===== src/rtl/seg_scan_ctrl.sv =====
// Scan controller for a multiplexed 7-segment display sharing one BCD decoder.
// Blanking gap before each digit; new words are double-buffered to frame boundaries.
module seg_scan_ctrl #(
  parameter int NUM_DIGITS  = 4,
  parameter int REFRESH_DIV = 50000,
  parameter int BLANK_CYC   = 500
) (
  input  logic                           clk,
  input  logic                           rst,
  input  logic                           load,
  input  logic [4*NUM_DIGITS-1:0]        value_bcd,
  input  logic                           blank_lz,
  output logic                           s3,
  output logic                           s2,
  output logic                           s1,
  output logic                           s0,
  output logic [NUM_DIGITS-1:0]          an_n,
  output logic [$clog2(NUM_DIGITS)-1:0]  digit_idx,
  output logic                           frame_start,
  output logic                           bcd_err
);

  localparam int IW   = $clog2(NUM_DIGITS);
  localparam int CMAX = (REFRESH_DIV > BLANK_CYC) ? REFRESH_DIV : BLANK_CYC;
  localparam int CW   = (CMAX > 1) ? $clog2(CMAX) : 1;

  typedef enum logic [1:0] {IDLE, BLANK, SHOW} state_t;

  state_t                  state, state_d;
  logic [CW-1:0]           cnt, cnt_d;
  logic [IW-1:0]           idx_d;
  logic [4*NUM_DIGITS-1:0] active, active_d;
  logic [4*NUM_DIGITS-1:0] shadow, shadow_d;
  logic                    pending, pending_d;
  logic                    commit;
  logic [4*NUM_DIGITS-1:0] commit_word;
  logic                    fs_d;
  logic                    err_d;
  logic [NUM_DIGITS-1:0]   dark;
  logic                    zero_run;
  logic [NUM_DIGITS-1:0]   an_d;
  logic [3:0]              s_d, s_q;

  function automatic logic has_bad_nibble(input logic [4*NUM_DIGITS-1:0] w);
    logic bad;
    bad = 1'b0;
    for (int unsigned i = 0; i < NUM_DIGITS; i++)
      if (w[4*i +: 4] > 4'd9) bad = 1'b1;
    return bad;
  endfunction

  always_comb begin
    state_d     = state;
    cnt_d       = cnt;
    idx_d       = digit_idx;
    shadow_d    = shadow;
    pending_d   = pending;
    commit      = 1'b0;
    commit_word = value_bcd;
    fs_d        = 1'b0;
    unique case (state)
      IDLE: begin
        if (load) begin
          commit  = 1'b1;
          idx_d   = '0;
          cnt_d   = '0;
          state_d = BLANK;
          fs_d    = 1'b1;
        end
      end
      BLANK: begin
        if (cnt == CW'(BLANK_CYC - 1)) begin
          cnt_d   = '0;
          state_d = SHOW;
        end else begin
          cnt_d = cnt + 1'b1;
        end
        if (load) begin
          shadow_d  = value_bcd;
          pending_d = 1'b1;
        end
      end
      SHOW: begin
        if (cnt == CW'(REFRESH_DIV - 1) && digit_idx == IW'(NUM_DIGITS - 1)) begin
          // Frame boundary: a load on this very cycle beats the shadow.
          cnt_d     = '0;
          idx_d     = '0;
          state_d   = BLANK;
          fs_d      = 1'b1;
          pending_d = 1'b0;
          if (load) begin
            commit = 1'b1;
          end else if (pending) begin
            commit      = 1'b1;
            commit_word = shadow;
          end
        end else begin
          if (cnt == CW'(REFRESH_DIV - 1)) begin
            cnt_d   = '0;
            idx_d   = digit_idx + 1'b1;
            state_d = BLANK;
          end else begin
            cnt_d = cnt + 1'b1;
          end
          if (load) begin
            shadow_d  = value_bcd;
            pending_d = 1'b1;
          end
        end
      end
      default: state_d = IDLE;
    endcase

    active_d = commit ? commit_word : active;
    err_d    = bcd_err | (commit & has_bad_nibble(commit_word));
  end

  // Outputs are registered from next-state values so they line up with the state.
  always_comb begin
    dark     = '0;
    zero_run = 1'b1;
    for (int unsigned i = 0; i < NUM_DIGITS; i++) begin
      zero_run = zero_run & (active_d[4*(NUM_DIGITS-1-i) +: 4] == 4'd0);
      if (i != NUM_DIGITS - 1)
        dark[NUM_DIGITS-1-i] = blank_lz & zero_run;
    end
    an_d = '1;
    if (state_d == SHOW && !dark[idx_d])
      an_d[idx_d] = 1'b0;
    s_d = (state_d == IDLE) ? 4'd0 : active_d[{idx_d, 2'b00} +: 4];
  end

  always_ff @(posedge clk) begin
    if (rst) begin
      state       <= IDLE;
      cnt         <= '0;
      digit_idx   <= '0;
      active      <= '0;
      shadow      <= '0;
      pending     <= 1'b0;
      frame_start <= 1'b0;
      bcd_err     <= 1'b0;
      an_n        <= '1;
      s_q         <= '0;
    end else begin
      state       <= state_d;
      cnt         <= cnt_d;
      digit_idx   <= idx_d;
      active      <= active_d;
      shadow      <= shadow_d;
      pending     <= pending_d;
      frame_start <= fs_d;
      bcd_err     <= err_d;
      an_n        <= an_d;
      s_q         <= s_d;
    end
  end

  assign {s3, s2, s1, s0} = s_q;

endmodule


===== config.mk =====
export PLATFORM = asap7
export DESIGN_NAME = seg_scan_ctrl
export DESIGN_NICKNAME = d
export VERILOG_FILES = /design/src/rtl/seg_scan_ctrl.sv
export SDC_FILE = /design/constraint.sdc
export NUM_CORES = 1
export LEC_CHECK = 0
export BUFFER_PORTS_ARGS = -buffer_cell BUFx4_ASAP7_75t_R
export CELL_PAD_IN_SITES_DETAIL_PLACEMENT = 0
export CELL_PAD_IN_SITES_GLOBAL_PLACEMENT = 1
export CORE_AREA = 1.2 1.2 9.3 13.5
export CORNER = BC
export DETAILED_ROUTE_END_ITERATION = 6
export DIE_AREA = 0 0 10.5 14.7
export HOLD_SLACK_MARGIN = 8.0
export PLACE_DENSITY_LB_ADDON = 0.05
export SYNTH_ARGS = -nofsm -noshare
export SYNTH_HDL_FRONTEND = slang
export SYNTH_SLANG_ARGS = --single-unit

===== constraint.sdc =====
# times in ps, capacitances in fF
create_clock -name clk -period 570 [get_ports clk]
set_clock_uncertainty 10 [all_clocks]
set_input_delay 114 -clock clk [delete_from_list [all_inputs] [get_ports clk]]
set_output_delay 114 -clock clk [all_outputs]
set_load 2 [all_outputs]

===== asap7_excerpts/config.mk =====
# Some lines of asap7/config.mk
# The design's config.mk overrides what is set with ?=.
export DONT_USE_CELLS          = *x1p*_ASAP7* *xp*_ASAP7*
export DONT_USE_CELLS          += SDF* ICG*
export PLACE_DENSITY ?= 0.60
export MIN_ROUTING_LAYER       ?= M2
export MIN_CLK_ROUTING_LAYER   ?= M4
export MAX_ROUTING_LAYER       ?= M7

===== asap7_excerpts/tech.lef =====
# Some lines of asap7/lef/asap7_tech_1x_201209.lef
LAYER M1
  TYPE ROUTING ;
  DIRECTION VERTICAL ;
  PITCH 0.036 ;
  WIDTH 0.018 ;
END M1
LAYER M2
  TYPE ROUTING ;
  DIRECTION HORIZONTAL ;
  WIDTH 0.018 ;
  PITCH 0.045 0.036 ;
END M2
LAYER M3
  TYPE ROUTING ;
  DIRECTION VERTICAL ;
  PITCH 0.036 ;
  WIDTH 0.018 ;
END M3
LAYER M4
  TYPE ROUTING ;
  DIRECTION HORIZONTAL ;
  PITCH 0.048 ;
  WIDTH 0.024 ;
END M4
LAYER M5
  TYPE ROUTING ;
  DIRECTION VERTICAL ;
  PITCH 0.048 ;
  WIDTH 0.024 ;
END M5
LAYER M6
  TYPE ROUTING ;
  DIRECTION HORIZONTAL ;
  PITCH 0.064 ;
  WIDTH 0.032 ;
END M6
LAYER M7
  TYPE ROUTING ;
  DIRECTION VERTICAL ;
  PITCH 0.064 ;
  WIDTH 0.032 ;
  TYPE ROUTING ;
  DIRECTION VERTICAL ;
END M7
# Some lines of asap7/lef/asap7sc7p5t_28_R_1x_220121a.lef
SITE asap7sc7p5t
  CLASS CORE ;
  SIZE 0.054 BY 0.270 ;
END asap7sc7p5t

===== asap7_excerpts/setRC.tcl =====
# Some lines of asap7/setRC.tcl
# kohm/um and fF/um, for estimates until the routed wires are extracted.
set_layer_rc -layer M2 -resistance 4.62311E-02 -capacitance 1.84542E-01
set_layer_rc -layer M3 -resistance 3.63251E-02 -capacitance 1.53955E-01
set_layer_rc -layer M4 -resistance 2.03083E-02 -capacitance 1.89434E-01
set_layer_rc -layer M5 -resistance 1.93005E-02 -capacitance 1.71593E-01
set_layer_rc -layer M6 -resistance 1.18619E-02 -capacitance 1.76146E-01
set_layer_rc -layer M7 -resistance 1.25311E-02 -capacitance 1.47030E-01
set_wire_rc -signal -resistance 3.23151E-02 -capacitance 1.73323E-01
set_wire_rc -clock -resistance 5.13971E-02 -capacitance 1.44549E-01

===== asap7_excerpts/cells.lib =====
/* Excerpt of the cell library that the flow read, with its values unchanged. Cells: for some kinds
   of gate, the type with the most total area after synthesis (run 1). Some cells of the worst setup
   path after layout (run 1) are included. Some of that path's arcs have their delay table, with
   only the index points near the path's slews and loads. Where several tables fit an arc's edges,
   the slowest sets its delay; tables that set no delay on this path are left out. Further tables
   are examples, with their first few index points only. Units and nominal conditions, the same in
   each file, are given once. Everything else is left out. */
/* asap7/lib/NLDM/asap7sc7p5t_AO_RVT_FF_nldm_211120.lib.gz */
library (asap7sc7p5t_AO_RVT_FF_nldm_211120) {
  delay_model : table_lookup;
  capacitive_load_unit (1,ff);
  leakage_power_unit : "1pW";
  time_unit : "1ps";
  voltage_unit : "1V";
  nom_temperature : 0;
  nom_voltage : 0.77;
  operating_conditions (PVT_0P77V_0C) {
    process : 1;
    temperature : 0;
    voltage : 0.77;
  }
  lu_table_template (delay_template_7x7_x1) {
    variable_1 : input_net_transition;
    variable_2 : total_output_net_capacitance;
  }
  cell (AO21x2_ASAP7_75t_R) {
    area : 0.10206;
    pin (Y) {
      direction : output;
      function : "(A1 * A2) + (B)";
      max_capacitance : 92.16;
      timing () {
        related_pin : "A1";
        timing_sense : positive_unate;
        timing_type : combinational;
        cell_rise (delay_template_7x7_x1) {
          index_1 ("5, 10");
          index_2 ("1.44, 2.88, 5.76");
          values ( \
            "14.9808, 17.5119, 21.8727", \
            "15.9073, 18.4379, 22.793" \
          );
        }
      }
    }
    pin (A1) {
      direction : input;
      capacitance : 0.619635;
    }
    pin (A2) {
      direction : input;
      capacitance : 0.635558;
    }
    pin (B) {
      direction : input;
      capacitance : 0.635811;
    }
  }
}
/* asap7/lib/NLDM/asap7sc7p5t_OA_RVT_FF_nldm_211120.lib.gz */
library (asap7sc7p5t_OA_RVT_FF_nldm_211120) {
  lu_table_template (delay_template_7x7_x1) {
    variable_1 : input_net_transition;
    variable_2 : total_output_net_capacitance;
  }
  cell (OA211x2_ASAP7_75t_R) {
    area : 0.11664;
    leakage_power () {
      value : 109.87;
    }
    pin (Y) {
      direction : output;
      function : "(A1 * B * C) + (A2 * B * C)";
      max_capacitance : 92.16;
    }
    pin (A1) {
      direction : input;
      capacitance : 0.541166;
    }
    pin (A2) {
      direction : input;
      capacitance : 0.570419;
    }
    pin (B) {
      direction : input;
      capacitance : 0.437017;
    }
    pin (C) {
      direction : input;
      capacitance : 0.447261;
    }
  }
  cell (OA21x2_ASAP7_75t_R) {
    area : 0.10206;
    pin (Y) {
      direction : output;
      function : "(A1 * B) + (A2 * B)";
      max_capacitance : 92.16;
      timing () {
        related_pin : "B";
        timing_sense : positive_unate;
        timing_type : combinational;
        when : "(A1 * !A2)";
        cell_rise (delay_template_7x7_x1) {
          index_1 ("10, 20");
          index_2 ("1.44, 2.88");
          values ( \
            "17.1387, 19.688", \
            "18.9316, 21.4773" \
          );
        }
      }
    }
    pin (A1) {
      direction : input;
      capacitance : 0.618357;
    }
    pin (A2) {
      direction : input;
      capacitance : 0.64849;
    }
    pin (B) {
      direction : input;
      capacitance : 0.636321;
    }
  }
}
/* asap7/lib/NLDM/asap7sc7p5t_SIMPLE_RVT_FF_nldm_211120.lib.gz */
library (asap7sc7p5t_SIMPLE_RVT_FF_nldm_250407) {
  lu_table_template (delay_template_7x7) {
    variable_1 : input_net_transition;
    variable_2 : total_output_net_capacitance;
  }
  cell (AND5x1_ASAP7_75t_R) {
    area : 0.11664;
    pin (Y) {
      direction : output;
      function : "(A * B * C * D * E)";
      max_capacitance : 368.64;
      timing () {
        related_pin : "E";
        timing_sense : positive_unate;
        timing_type : combinational;
        cell_rise (delay_template_7x7) {
          index_1 ("10, 20, 40");
          index_2 ("5.76, 11.52");
          values ( \
            "43.8972, 59.8088", \
            "44.9093, 60.8201", \
            "46.409, 62.3741" \
          );
        }
      }
    }
    pin (A) {
      direction : input;
      capacitance : 0.565781;
    }
    pin (B) {
      direction : input;
      capacitance : 0.521039;
    }
    pin (C) {
      direction : input;
      capacitance : 0.519626;
    }
    pin (D) {
      direction : input;
      capacitance : 0.519304;
    }
    pin (E) {
      direction : input;
      capacitance : 0.560405;
    }
  }
  cell (NAND2x1_ASAP7_75t_R) {
    area : 0.08748;
    cell_leakage_power : 73.0228;
    leakage_power () {
      value : 73.0228;
    }
    pin (Y) {
      direction : output;
      function : "(!A) + (!B)";
      max_capacitance : 46.08;
      timing () {
        related_pin : "B";
        timing_sense : negative_unate;
        timing_type : combinational;
        cell_rise (delay_template_7x7) {
          index_1 ("40, 80");
          index_2 ("11.52, 23.04");
          values ( \
            "47.2529, 77.6117", \
            "61.0688, 91.7357" \
          );
        }
      }
    }
    pin (A) {
      direction : input;
      capacitance : 1.07898;
    }
    pin (B) {
      direction : input;
      capacitance : 1.08055;
    }
  }
  cell (OR4x1_ASAP7_75t_R) {
    area : 0.10206;
    pin (Y) {
      direction : output;
      function : "(A) + (B) + (C) + (D)";
      max_capacitance : 46.08;
      timing () {
        related_pin : "C";
        timing_sense : positive_unate;
        timing_type : combinational;
        cell_fall (delay_template_7x7) {
          index_1 ("20, 40");
          index_2 ("0.72, 1.44, 2.88");
          values ( \
            "27.6714, 30.5369, 35.2469", \
            "30.6466, 33.6204, 38.3894" \
          );
        }
      }
    }
    pin (A) {
      direction : input;
      capacitance : 0.65693;
    }
    pin (B) {
      direction : input;
      capacitance : 0.613645;
    }
    pin (C) {
      direction : input;
      capacitance : 0.612334;
    }
    pin (D) {
      direction : input;
      capacitance : 0.630443;
    }
  }
}
/* asap7/lib/NLDM/asap7sc7p5t_SEQ_RVT_FF_nldm_220123.lib */
library (asap7sc7p5t_SEQ_RVT_FF_nldm_220123) {
  lu_table_template (delay_template_7x7) {
    variable_1 : input_net_transition;
    variable_2 : total_output_net_capacitance;
  }
  power_lut_template (passive_power_template_7x1) {
    variable_1 : input_transition_time;
  }
  cell (DFFHQNx1_ASAP7_75t_R) {
    area : 0.2916;
    leakage_power () {
      value : 150.698;
    }
    pin (QN) {
      direction : output;
      function : "IQN";
      max_capacitance : 46.08;
      timing () {
        related_pin : "CLK";
        timing_sense : non_unate;
        timing_type : rising_edge;
        cell_fall (delay_template_7x7) {
          index_1 ("10, 20");
          index_2 ("1.44, 2.88, 5.76");
          values ( \
            "37.3171, 43.095, 51.954", \
            "40.0331, 45.8049, 54.6668" \
          );
        }
      }
    }
    pin (CLK) {
      direction : input;
      capacitance : 0.52201;
      internal_power () {
        when : "(!D * !QN)";
        fall_power (passive_power_template_7x1) {
          index_1 ("5, 10");
          values ( \
            "0.729938, 0.724046" \
          );
        }
      }
    }
    pin (D) {
      direction : input;
      capacitance : 0.62135;
    }
    ff (IQN,IQNN) {
      clocked_on : "CLK";
      next_state : "!D";
    }
  }
}

# Use of the excerpt's cells after synthesis (run 1)
# cell n total_area_um2
set synth_cells_by_type {}
lappend synth_cells_by_type {DFFHQNx1 63 18.371}
lappend synth_cells_by_type {NAND2x1 41 3.587}
lappend synth_cells_by_type {OA211x2 26 3.033}
lappend synth_cells_by_type {OR4x1 14 1.429}
lappend synth_cells_by_type {OA21x2 10 1.021}
lappend synth_cells_by_type {AND5x1 3 0.350}
lappend synth_cells_by_type {AO21x2 1 0.102}
lappend synth_cells_by_type {{other types (22)} 235 20.354}
lappend synth_cells_by_type {total 393 48.245}

# Worst setup path after layout (run 1), arc by arc
# Extracted parasitics: loads include the wires, and delays are computed at the effective capacitance, not at the whole load.
dict set report layout_launch {
  path_kind {reg-to-reg}
  launch_clock_arrival_ps 45.9
}
# cell arc edges input_wire_delay_ps input_slew_ps fanout output_load_fF cell_delay_ps out_arrival_ps
set layout_arcs {}
lappend layout_arcs {DFFHQNx1 {CLK -> QN} {rise -> fall} 0.0 15.1 6 5.60 52.5 98.4}
lappend layout_arcs {OR4x1 {C -> Y} {fall -> fall} 0.6 38.7 2 2.00 35.1 134.1}
lappend layout_arcs {OR4x1 {D -> Y} {fall -> fall} 0.4 17.4 2 1.93 31.8 166.2}
lappend layout_arcs {OR5x1 {E -> Y} {fall -> fall} 0.3 16.7 13 10.62 61.2 227.7}
lappend layout_arcs {NAND2x1 {B -> Y} {fall -> rise} 2.6 64.9 17 12.57 57.8 288.0}
lappend layout_arcs {AO33x2 {B1 -> Y} {rise -> rise} 1.9 89.4 3 2.80 40.4 330.4}
lappend layout_arcs {AND5x1 {E -> Y} {rise -> rise} 0.2 17.4 2 1.60 33.1 363.7}
lappend layout_arcs {OA21x2 {B -> Y} {rise -> rise} 0.1 17.1 2 1.35 18.2 382.1}
lappend layout_arcs {AO21x2 {A1 -> Y} {rise -> rise} 0.1 8.4 1 0.75 14.4 396.6}
dict set report layout_path_end {
  arrival_ps 396.6
  required_time_ps 599.2
  path_slack_ps 202.5
}

==> results by group, run 1 <==
Worst setup path
  – Slowest cell on the critical path: OR5x1
  – CP endpoint kind: register
  – CP Depth: 8
  – Reg2Reg Depth: 8
  – WS Path Type: reg2reg
  – Slowest cell delay on critical path: 61 ps
  – Critical R2R Capture: an_n[1]
  – Crit path cell chain: OR4x1 -> OR4x1 -> OR5x1 -> NAND2x1 -> AO33x2 -> AND5x1 -> OA21x2 -> AO21x2
  – Critical path's most frequent cell: OR4x1
  – CP Buf/Inv Count: 0
  – CP Data Required Time: 599 ps
  – Cell family contributing the most delay on the critical path: simple AND/OR/NAND/NOR gates
  – CP Data Arrival Time: 397 ps
  – Max Fanout on Critical Path: 17
  – R2r startpoint: cnt[2]
  – Startpoint class of the critical path: register
  – R2R Setup Slk: 203 ps

Worst hold path
  – Hold Path Origin: bcd_err
  – Worst Hold Endpoint: bcd_err
  – Hold Crit Depth: 1
  – Hold Path Class: reg2reg

Clock network
  – CTS root buf: BUFx4
  – Clock transition at path regs: 16 ps
  – Later-pin clock latency in the skew report: 46 ps
  – Hold buffer count at cts: 0
  – Post-cts resize count: 0
  – Num CTS Buffers: 9
  – CTS tree: built
  – CTS max path bufs: 2
  – H-tree depth: 3
  – Post CTS Setup Buffer Count: 0
  – Clock Sinks: 63

Synth
  – Synthesized area per cell: 0.123 µm²
  – Cell Area, Synth: 48.2 µm²
  – Unique masters post-synth: 29
  – Post-Synthesis Cells: 393
  – Area leader, netlist: DFFHQNx1
  – #FFs+latches synth: 63
  – Synthesis Warnings: 1
  – Top cells by count, synth: DFFHQNx1 (63), INVx1 (50), NAND2x1 (41), OA211x2 (26)
  – Synth async-reset ratio: 0
  – Top-area cell type share of the netlist area: 0.381
  – Count leader, synth: DFFHQNx1
  – Top_reg_cell synth: DFFHQNx1
  – Register area share after synthesis: 0.381
  – Syn Nets: 413
  – Area contributors post-synth: DFFHQNx1 (38%), NAND2x1 (7.4%), OA211x2 (6.3%)

Timing
  – Worst slew margin: 0.576
  – Final setup fails: 0
  – RSZ-0062 raised after global routing: no
  – Crit path time final: 367 ps
  – Tcrit/Tclk final: 0.645
  – TNS Setup: 0 ps
  – Max Fclk: 2720 MHz
  – Endpoints failing hold: 0
  – Hold_ws: 26.3 ps
  – Final Max Slew Viols: 0
  – Worst-Margin Slew: 136 ps

Drt
  – Routed wire per std cell: 2.00 µm
  – Average vias per placed instance: 6.83
  – Drt initial violations: 81
  – Vias: 3474
  – Drc violations: 0
  – DRT Wirelength: 1.02 mm
  – TritonRoute pass-1 iters: 2
  – Routed Antenna Nets: 0

Placement
  – RD Place Congestion: 0.545
  – Placed cell areas: 52.3 µm²
  – Placed insts: 493
  – DP HPWL: 763 µm
  – Number of buffers added on ports: 31

Final layout
  – Share of cells above drive strength 1: 0.325
  – Diode count: 0
  – Finished layout cell area: 54.2 µm²
  – Nets: 434
  – Area growth, synth to finish: 12.3%
  – Post-route insts no fill: 509

Floorplan
  – Initial core utilization: 0.494
  – Die X: 10.5 µm
  – Std cell rows: 45
  – Die height: 14.7 µm
  – Top-Level Pins: 32
  – Die Area: 154 µm²
  – Core area: 97.8 µm²

Power
  – Max IR drop VDD: 1.31 mV
  – Power Dens Cells: 6950 nW/µm²
  – P_leak: 33.2 nW

Global routing
  – Gr usage total: 0.0837
  – Gr ovfl total: 0
  – Number of global-route vias before repair: 3305
  – Pin count of the biggest net entering global routing: 33
  – First-pass GRT wire length: 1.60 mm

Flow run
  – Max Cap Viol: 0

Run status
  – Status: finished, final reports clean
worst max path at each step:
stage / startpoint / end / slack (ps)
floorplan: load / an_n[1] / 213
global placement: load / an_n[1] / 159
detailed placement: load / an_n[1] / 156
CTS: cnt[2] / an_n[1] / 207
global route: cnt[2] / an_n[1] / 196
finish: cnt[2] / an_n[1] / 203
area by class of cell:
class                   count  area (µm²)
flip-flops and latches     63        18.4
inverters                  50        2.19
clock buffers              15        1.81
well taps                  90        2.62
clock inverters             1      0.0729
multi-input cells         259        26.0
fillers                   552        43.6
repair buffers             31        3.16
worst reg2reg max path, stage by stage, from the launching register on:
cell,delay (ps)
DFFHQNx1,53
OR4x1,36
OR4x1,32
OR5x1,61
NAND2x1,60
AO33x2,42
AND5x1,33
OA21x2,18
AO21x2,14
power breakdown:
group          switching [mW]  total (mW)  leakage [nW]  internal, mW
logic                  0.0264      0.0538          21.6        0.0274
registers             0.00602       0.184          10.1         0.178
clock network          0.0623       0.139          1.49        0.0767
per-layer routing:
metal | vias up | track usage | routed length, µm
M4 | 36 | 0.0191 | 48
M3 | 126 | 0.198 | 591
M2 | 1916 | 0.152 | 342
M7 | - | 0 | 0
M1 | 1396 | - | -
M6 | 0 | 0 | 0
M5 | 0 | 0.0328 | 34
cell families (layout without fill, tap and decap cells):
| logic type | Yosys count | after routing | share of synthesized area |
|---|---|---|---|
| AOI/OAI and AO/OA | 85 | 85 | 0.196 |
| xor gates and xnor gates | 7 | 7 | 0.0233 |
| buffers and inverters | 71 | 97 | 0.0810 |
| DFF | 63 | 63 | 0.381 |
| and+or+nand+nor | 167 | 167 | 0.319 |
sequential cells by signal, indices dropped and copies added, names as in the netlist:
register     count
digit_idx        2
shadow          16
frame_start      1
active          16
pending          1
an_n             4
s_q              4
state            2
cnt             16
bcd_err          1
placed cells by master (no fill, tap or decap), drive strengths merged, types with 4 or more instances in the layout:
master	n
DFFHQN	63
INV	51
BUF	46
NAND2	41
OA211	26
AND2	24
NOR2	24
AO21	20
AND3	17
OR2	15
OR3	15
OR4	14
OA21	10
OAI21	7
AOI21	7
OR5	6
AO33	6
AND4	5
AO32	5
XOR2	4
stage by stage:
step | utilization | power, mW | setup WS [ps]
final | 0.554 | 0.377 | 203
after CTS | 0.554 | 0.378 | 207
after global routing | 0.554 | 0.386 | 196
after floorplan | - | 0.231 | 213
after detailed placement | 0.535 | 0.243 | 156
after global placement | 0.535 | 0.243 | 159
No activity file was read; power rests on OpenSTA's default activity.
==> run 2, diff against run 1 <==
- CORE_AREA: 1.2 1.2 9.3 13.5 -> 1.2 1.2 9.6 14
- DIE_AREA: 0 0 10.5 14.7 -> 0 0 10.8 15.2
- clock period: 570 -> 350 ps (I/O delays scaled with it)
==> run 2 against run 1 <==
Total power up 93%. Highest routed layer unchanged. Die area rose by 6.4%. Sequential power increased by 63%. Global-route usage shrank 0.40 points. First-iteration DRC count rose by 63%. Critical endpoint unchanged. Clock-buffer cell count rose by 1. Clock power grew 140%. Largest cell class unchanged. Worst setup slack got worse by 160 ps. Utilization decreased by 1.1 points. Cell count increased by 2.0%.
==> results by group, run 2 (synthesis results as in run 1) <==
Run status
  – Status: finished, final reports clean (unchanged)

Clock network
  – CTS root buf: BUFx4 (unchanged)
  – Num CTS Buffers: 9 (unchanged)
  – Post-cts resize count: 0 (unchanged)
  – Clock Sinks: 63 (unchanged)
  – Clock transition at path regs: 16 ps (about the same)
  – Later-pin clock latency in the skew report: 47 ps (was 46 ps)
  – Hold buffer count at cts: 0 (unchanged)
  – H-tree depth: 3 (unchanged)
  – CTS max path bufs: 2 (unchanged)
  – Post CTS Setup Buffer Count: 0 (unchanged)
  – CTS tree: built (unchanged)

Worst setup path
  – R2R Setup Slk: 41 ps (was 203 ps)
  – Slowest cell on the critical path: DFFHQNx1 (was OR5x1)
  – Reg2Reg Depth: 9 (was 8)
  – Critical path's most frequent cell: OR4x1 (unchanged)
  – CP Data Required Time: 384 ps (was 599 ps)
  – Max Fanout on Critical Path: 22 (was 17)
  – CP Data Arrival Time: 343 ps (was 397 ps)
  – Slowest cell delay on critical path: 53 ps (was 61 ps)
  – CP endpoint kind: register (unchanged)
  – Startpoint class of the critical path: register (unchanged)
  – Crit path cell chain: OR4x1 -> OR4x1 -> OR5x1 -> BUFx6f -> OR2x2 -> AO33x2 -> OA211x2 -> AO21x1 -> AO21x2 (was OR4x1 -> OR4x1 -> OR5x1 -> NAND2x1 -> AO33x2 -> AND5x1 -> OA21x2 -> AO21x2)
  – Critical R2R Capture: an_n[1] (unchanged)
  – WS Path Type: reg2reg (unchanged)
  – R2r startpoint: cnt[2] (unchanged)

Drt
  – Total length of routed M3 wires: 596 µm (was 591 µm)
  – TritonRoute pass-1 iters: 4 (was 2)
  – Vias: 3445 (was 3474)
  – DRT M2 WL: 361 µm (was 342 µm)
  – Average vias per placed instance: 6.64 (was 6.83)
  – Routed wire per std cell: 2.01 µm (was 2.00 µm)
  – DRT Wirelength: 1.04 mm (was 1.02 mm)
  – Drt initial violations: 132 (was 81)
  – M4 WL post-DR: 40 µm (was 48 µm)
  – Routed Antenna Nets: 0 (unchanged)
  – Drc violations: 0 (unchanged)

Timing
  – Worst slew margin: 0.778 (was 0.576)
  – Crit path time final: 309 ps (was 367 ps)
  – Hold_ws: 26.7 ps (was 26.3 ps)
  – Max Fclk: 3240 MHz (was 2720 MHz)
  – Worst-Margin Slew: 71.1 ps (was 136 ps)
  – TNS Setup: 0 ps (unchanged)
  – Final Max Slew Viols: 0 (unchanged)
  – Endpoints failing hold: 0 (unchanged)
  – Final setup fails: 0 (unchanged)
  – Tcrit/Tclk final: 0.883 (was 0.645)
  – RSZ-0062 raised after global routing: no (unchanged)

Global routing
  – First-pass GRT wire length: 1.61 mm (was 1.60 mm)
  – Gr ovfl total: 0 (unchanged)
  – GR peak layer: M3 (unchanged)
  – Number of global-route vias before repair: 3364 (was 3305)
  – M4 GRT Util: 0.0179 (was 0.0191)
  – Gr usage total: 0.0797 (was 0.0837)
  – Pin count of the biggest net entering global routing: 28 (was 33)
  – M2 Use GR: 0.144 (was 0.152)
  – M3 usage: 0.188 (was 0.198)

Worst hold path
  – Hold Path Class: reg2reg (unchanged)
  – Hold Crit Depth: 1 (unchanged)
  – Hold Path Origin: bcd_err (unchanged)
  – Worst Hold Endpoint: bcd_err (unchanged)

Flow run
  – Max Cap Viol: 0 (unchanged)

Final layout
  – Commonest non-fill, non-tap cell in the layout: DFFHQNx1 (unchanged)
  – Nets: 442 (was 434)
  – Area growth, synth to finish: 16.3% (was 12.3%)
  – Post-route insts no fill: 519 (was 509)
  – Share of cells above drive strength 1: 0.337 (was 0.325)
  – Most frequent cells in the layout: DFFHQNx1 (63), INVx1 (50), NAND2x1 (41) (unchanged)
  – Largest registers: active (16), cnt (16), shadow (16) (unchanged)
  – Diode count: 0 (unchanged)

Floorplan
  – Initial core utilization: 0.467 (was 0.494)
  – Die Area: 164 µm² (was 154 µm²)
  – Top-Level Pins: 32 (unchanged)
  – Die X: 10.8 µm (was 10.5 µm)
  – Core area: 103 µm² (was 97.8 µm²)
  – Die height: 15.2 µm (was 14.7 µm)
  – Std cell rows: 46 (was 45)

Power
  – Max IR drop VDD: 4.11 mV (was 1.31 mV)
  – Power Dens Cells: 13000 nW/µm² (was 6950 nW/µm²)
  – P_leak: 35.5 nW (was 33.2 nW)

Placement
  – RD Place Congestion: 0.529 (was 0.545)
  – Placed insts: 503 (was 493)
  – Number of buffers added on ports: 31 (unchanged)
  – DP HPWL: 798 µm (was 763 µm)
-- run 2: changes by cell type in the layout (fill, tap and decap cells not counted), sizes merged --
| cell | change |
|---|---|
| BUF | +9 |
| INV | -1 |
-- run 2: worst max path at each step --
| stage | startpoint | cells past startpoint | slack [ps] | to |
|---|---|---|---|---|
| after detailed placement | load | 10 | 22 | an_n[1] |
| after global placement | load | 10 | 23 | an_n[1] |
| final | cnt[2] | 9 | 41 | an_n[1] |
| after CTS | cnt[2] | 9 | 45 | an_n[1] |
| after floorplan | load | 10 | 37 | an_n[1] |
| after global routing | cnt[2] | 9 | 38 | an_n[1] |
-- run 2: area by class of cell --
| type | count | area [µm²] |
|---|---|---|
| timing repair buffer | 39 | 3.92 |
| sequential | 63 | 18.4 |
| clock buffer | 16 | 2.96 |
| fill | 586 | 47.2 |
| multi-input combinational | 259 | 26.0 |
| inverter | 50 | 2.19 |
| tap | 92 | 2.68 |
-- run 2: per-stage QoR --
step | instance area [µm²] | worst slack [ps] | total power, mW | util
2_1_floorplan | 48.2 | 36.9 | 0.377 | -
3_3_place_gp | 53.1 | 22.7 | 0.398 | 0.514
3_5_place_dp | 53.1 | 21.9 | 0.398 | 0.514
4_1_cts | 56.1 | 45.0 | 0.730 | 0.543
5_1_grt | 56.1 | 37.6 | 0.742 | 0.543
6_report | 56.1 | 41.0 | 0.728 | 0.543
-- run 2: layer usage --
layer,share of wire,vias up
M7,0,-
M6,0,0
M5,0.041,0
M4,0.038,38
M3,0.57,108
M2,0.35,1887
M1,-,1412
-- run 2: worst max-delay path: cells and delay by family, from the launching register on --
kind | cells | cell delay [ps]
simple gates | 4 | 125
flops | 1 | 53
buf+inv | 1 | 20
compound gates | 4 | 92
-- run 2: power breakdown --
part | internal [mW] | leakage [nW] | switching [mW]
combinational | 0.0455 | 22.6 | 0.0436
sequential | 0.290 | 10.1 | 0.00994
clock | 0.233 | 2.74 | 0.107
total | 0.568 | 35.5 | 0.160
==> run 3, diff against run 2 <==
- CORE_AREA: 1.2 1.2 9.6 14 -> 1.2 1.2 11.5 11.7
- DIE_AREA: 0 0 10.8 15.2 -> 0 0 12.7 12.9
==> run 3 against run 2 <==
Flip-flop and latch count stayed put. Cell area decreased by 3.7%. Worst setup slack gained 1.4 ps. Global-route usage is 0.20 points lower.
==> results by group, run 3 (synthesis results as in run 1) <==
Worst hold path
  – Hold Path Class: reg2reg (unchanged)

Drt
  – Drc violations: 0 (unchanged)
  – Routed Antenna Nets: 0 (unchanged)
  – Average vias per placed instance: 6.93 (was 6.64)
  – TritonRoute pass-1 iters: 3 (was 4)
  – DRT Wirelength: 1.02 mm (was 1.04 mm)
  – Drt initial violations: 56 (was 132)
  – Routed wire per std cell: 2.03 µm (was 2.01 µm)
  – Vias: 3480 (was 3445)

Global routing
  – Gr usage total: 0.0777 (was 0.0797)
  – First-pass GRT wire length: 1.61 mm (about the same)
  – Gr ovfl total: 0 (unchanged)
  – Number of global-route vias before repair: 3224 (was 3364)
  – Pin count of the biggest net entering global routing: 33 (was 28)

Final layout
  – Post-route insts no fill: 502 (was 519)
  – # fillers: 608 (was 586)
  – Commonest non-fill, non-tap cell in the layout: DFFHQNx1 (unchanged)
  – Nets: 443 (was 442)
  – Share of cells above drive strength 1: 0.336 (was 0.337)
  – Largest registers: active (16), cnt (16), shadow (16) (unchanged)
  – Most frequent cells in the layout: DFFHQNx1 (63), INVx1 (50), NAND2x1 (41) (unchanged)
  – Area growth, synth to finish: 11.9% (was 16.3%)
  – Diode count: 0 (unchanged)
  – Finished layout cell area: 54.0 µm² (was 56.1 µm²)

Worst setup path
  – WS Path Type: reg2reg (unchanged)
  – CP endpoint kind: register (unchanged)
  – CP Data Required Time: 377 ps (was 384 ps)
  – R2R Setup Slk: 42 ps (was 41 ps)
  – Max Fanout on Critical Path: 9 (was 22)
  – Critical path's most frequent cell: OR4x1 (unchanged)
  – Slowest cell delay on critical path: 54 ps (was 53 ps)
  – Startpoint class of the critical path: register (unchanged)
  – Slowest cell on the critical path: DFFHQNx1 (unchanged)
  – Crit path cell chain: OR4x1 -> OR4x1 -> OR5x1 -> NAND2x1 -> BUFx3 -> AO33x2 -> OA211x2 -> AO21x1 -> AO21x2 (was OR4x1 -> OR4x1 -> OR5x1 -> BUFx6f -> OR2x2 -> AO33x2 -> OA211x2 -> AO21x1 -> AO21x2)
  – CP Data Arrival Time: 335 ps (was 343 ps)

Clock network
  – Post-cts resize count: 0 (unchanged)
  – CTS root buf: BUFx2 (was BUFx4)
  – Clock transition at path regs: 24 ps (was 16 ps)
  – Clock Sinks: 63 (unchanged)
  – CTS tree: built (unchanged)
  – H-tree depth: 3 (unchanged)
  – Hold buffer count at cts: 0 (unchanged)
  – Later-pin clock latency in the skew report: 46 ps (was 47 ps)
  – Post CTS Setup Buffer Count: 0 (unchanged)
  – CTS max path bufs: 2 (unchanged)
  – Num CTS Buffers: 9 (unchanged)

Timing
  – Hold_ws: 27.2 ps (was 26.7 ps)
  – Worst slew margin: 0.779 (was 0.778)
  – Endpoints failing hold: 0 (unchanged)
  – Tcrit/Tclk final: 0.879 (was 0.883)
  – Max Fclk: 3250 MHz (was 3240 MHz)
  – Final Max Slew Viols: 0 (unchanged)
  – Final setup fails: 0 (unchanged)
  – Crit path time final: 308 ps (was 309 ps)
  – Worst-Margin Slew: 70.6 ps (was 71.1 ps)
  – RSZ-0062 raised after global routing: no (unchanged)
  – TNS Setup: 0 ps (unchanged)

Floorplan
  – Die height: 12.9 µm (was 15.2 µm)
  – Core area: 105 µm² (was 103 µm²)
  – Die Area: 164 µm² (about the same)
  – Initial core utilization: 0.461 (was 0.467)
  – Std cell rows: 38 (was 46)
  – Top-Level Pins: 32 (unchanged)
  – Die X: 12.7 µm (was 10.8 µm)

Placement
  – Number of buffers added on ports: 31 (unchanged)
  – RD Place Congestion: 0.539 (was 0.529)
  – Placed cell areas: 52.8 µm² (was 53.1 µm²)
  – DP HPWL: 748 µm (was 798 µm)
  – Placed insts: 488 (was 503)

Power
  – Power Total: 547 µW (was 728 µW)
  – Power Dens Cells: 10100 nW/µm² (was 13000 nW/µm²)
  – Max IR drop VDD: 3.13 mV (was 4.11 mV)
  – P_leak: 33.8 nW (was 35.5 nW)

Run status
  – Status: finished, final reports clean (unchanged)

Flow run
  – Max Cap Viol: 0 (unchanged)
==> run 3: cell count changes in the layout (fill, tap and decap cells not counted) <==
cell and change:
BUFx4f +4, BUFx4 -9, BUFx2 +10, BUFx6f +1, BUFx24 -2, BUFx12 -5
==> run 3: worst max-delay path, delay by kind of cell, from the launching register on <==
| family | cells | cell delay [ps] |
|---|---|---|
| AOI/OAI and AO/OA | 4 | 76 |
| buffers and inverters | 1 | 25 |
| DFF | 1 | 54 |
| and+or+nand+nor | 4 | 130 |
==> run 3: path summary, 6_finish.rpt <==
kind           start       to  cells after the start
max reg2reg   cnt[2]  an_n[1]                      9
min reg2reg  bcd_err  bcd_err                      1
min          bcd_err  bcd_err                      1
max           cnt[2]  an_n[1]                      9
==> run 3: through the flow <==
stage	utilization	setup slack, ps
after detailed placement	0.504	19.0
after global routing	0.516	36.3
final	0.516	42.4
after global placement	0.504	22.5
after CTS	0.516	46.9
after floorplan	-	36.9
==> run 3: area by class of cell <==
type / instances / area [µm²] / area share
clock buffer: 14 / 1.20 / 0.0221
inverter: 50 / 2.19 / 0.0405
multi-input combinational: 259 / 26.0 / 0.481
sequential: 63 / 18.4 / 0.340
tap: 76 / 2.22 / 0.0410
timing repair buffer: 40 / 4.07 / 0.0753
==> run 3: power breakdown <==
| part | total [mW] | internal (mW) | switching (mW) |
|---|---|---|---|
| combinational | 0.0889 | 0.0456 | 0.0432 |
| clock | 0.160 | 0.0649 | 0.0951 |
| sequential | 0.298 | 0.288 | 0.00963 |
==> run 3: metal layers <==
layer / vias to the layer above / part of all wire / track usage / wire, µm
M2: 1892 / 0.45 / 0.188 / 461
M1: 1412 / - / - / -
M4: 29 / 0.060 / 0.0160 / 61
M7: - / 0 / 0 / 0
M5: 0 / 0.029 / 0.0298 / 30
M6: 0 / 0 / 0 / 0
M3: 147 / 0.46 / 0.146 / 466
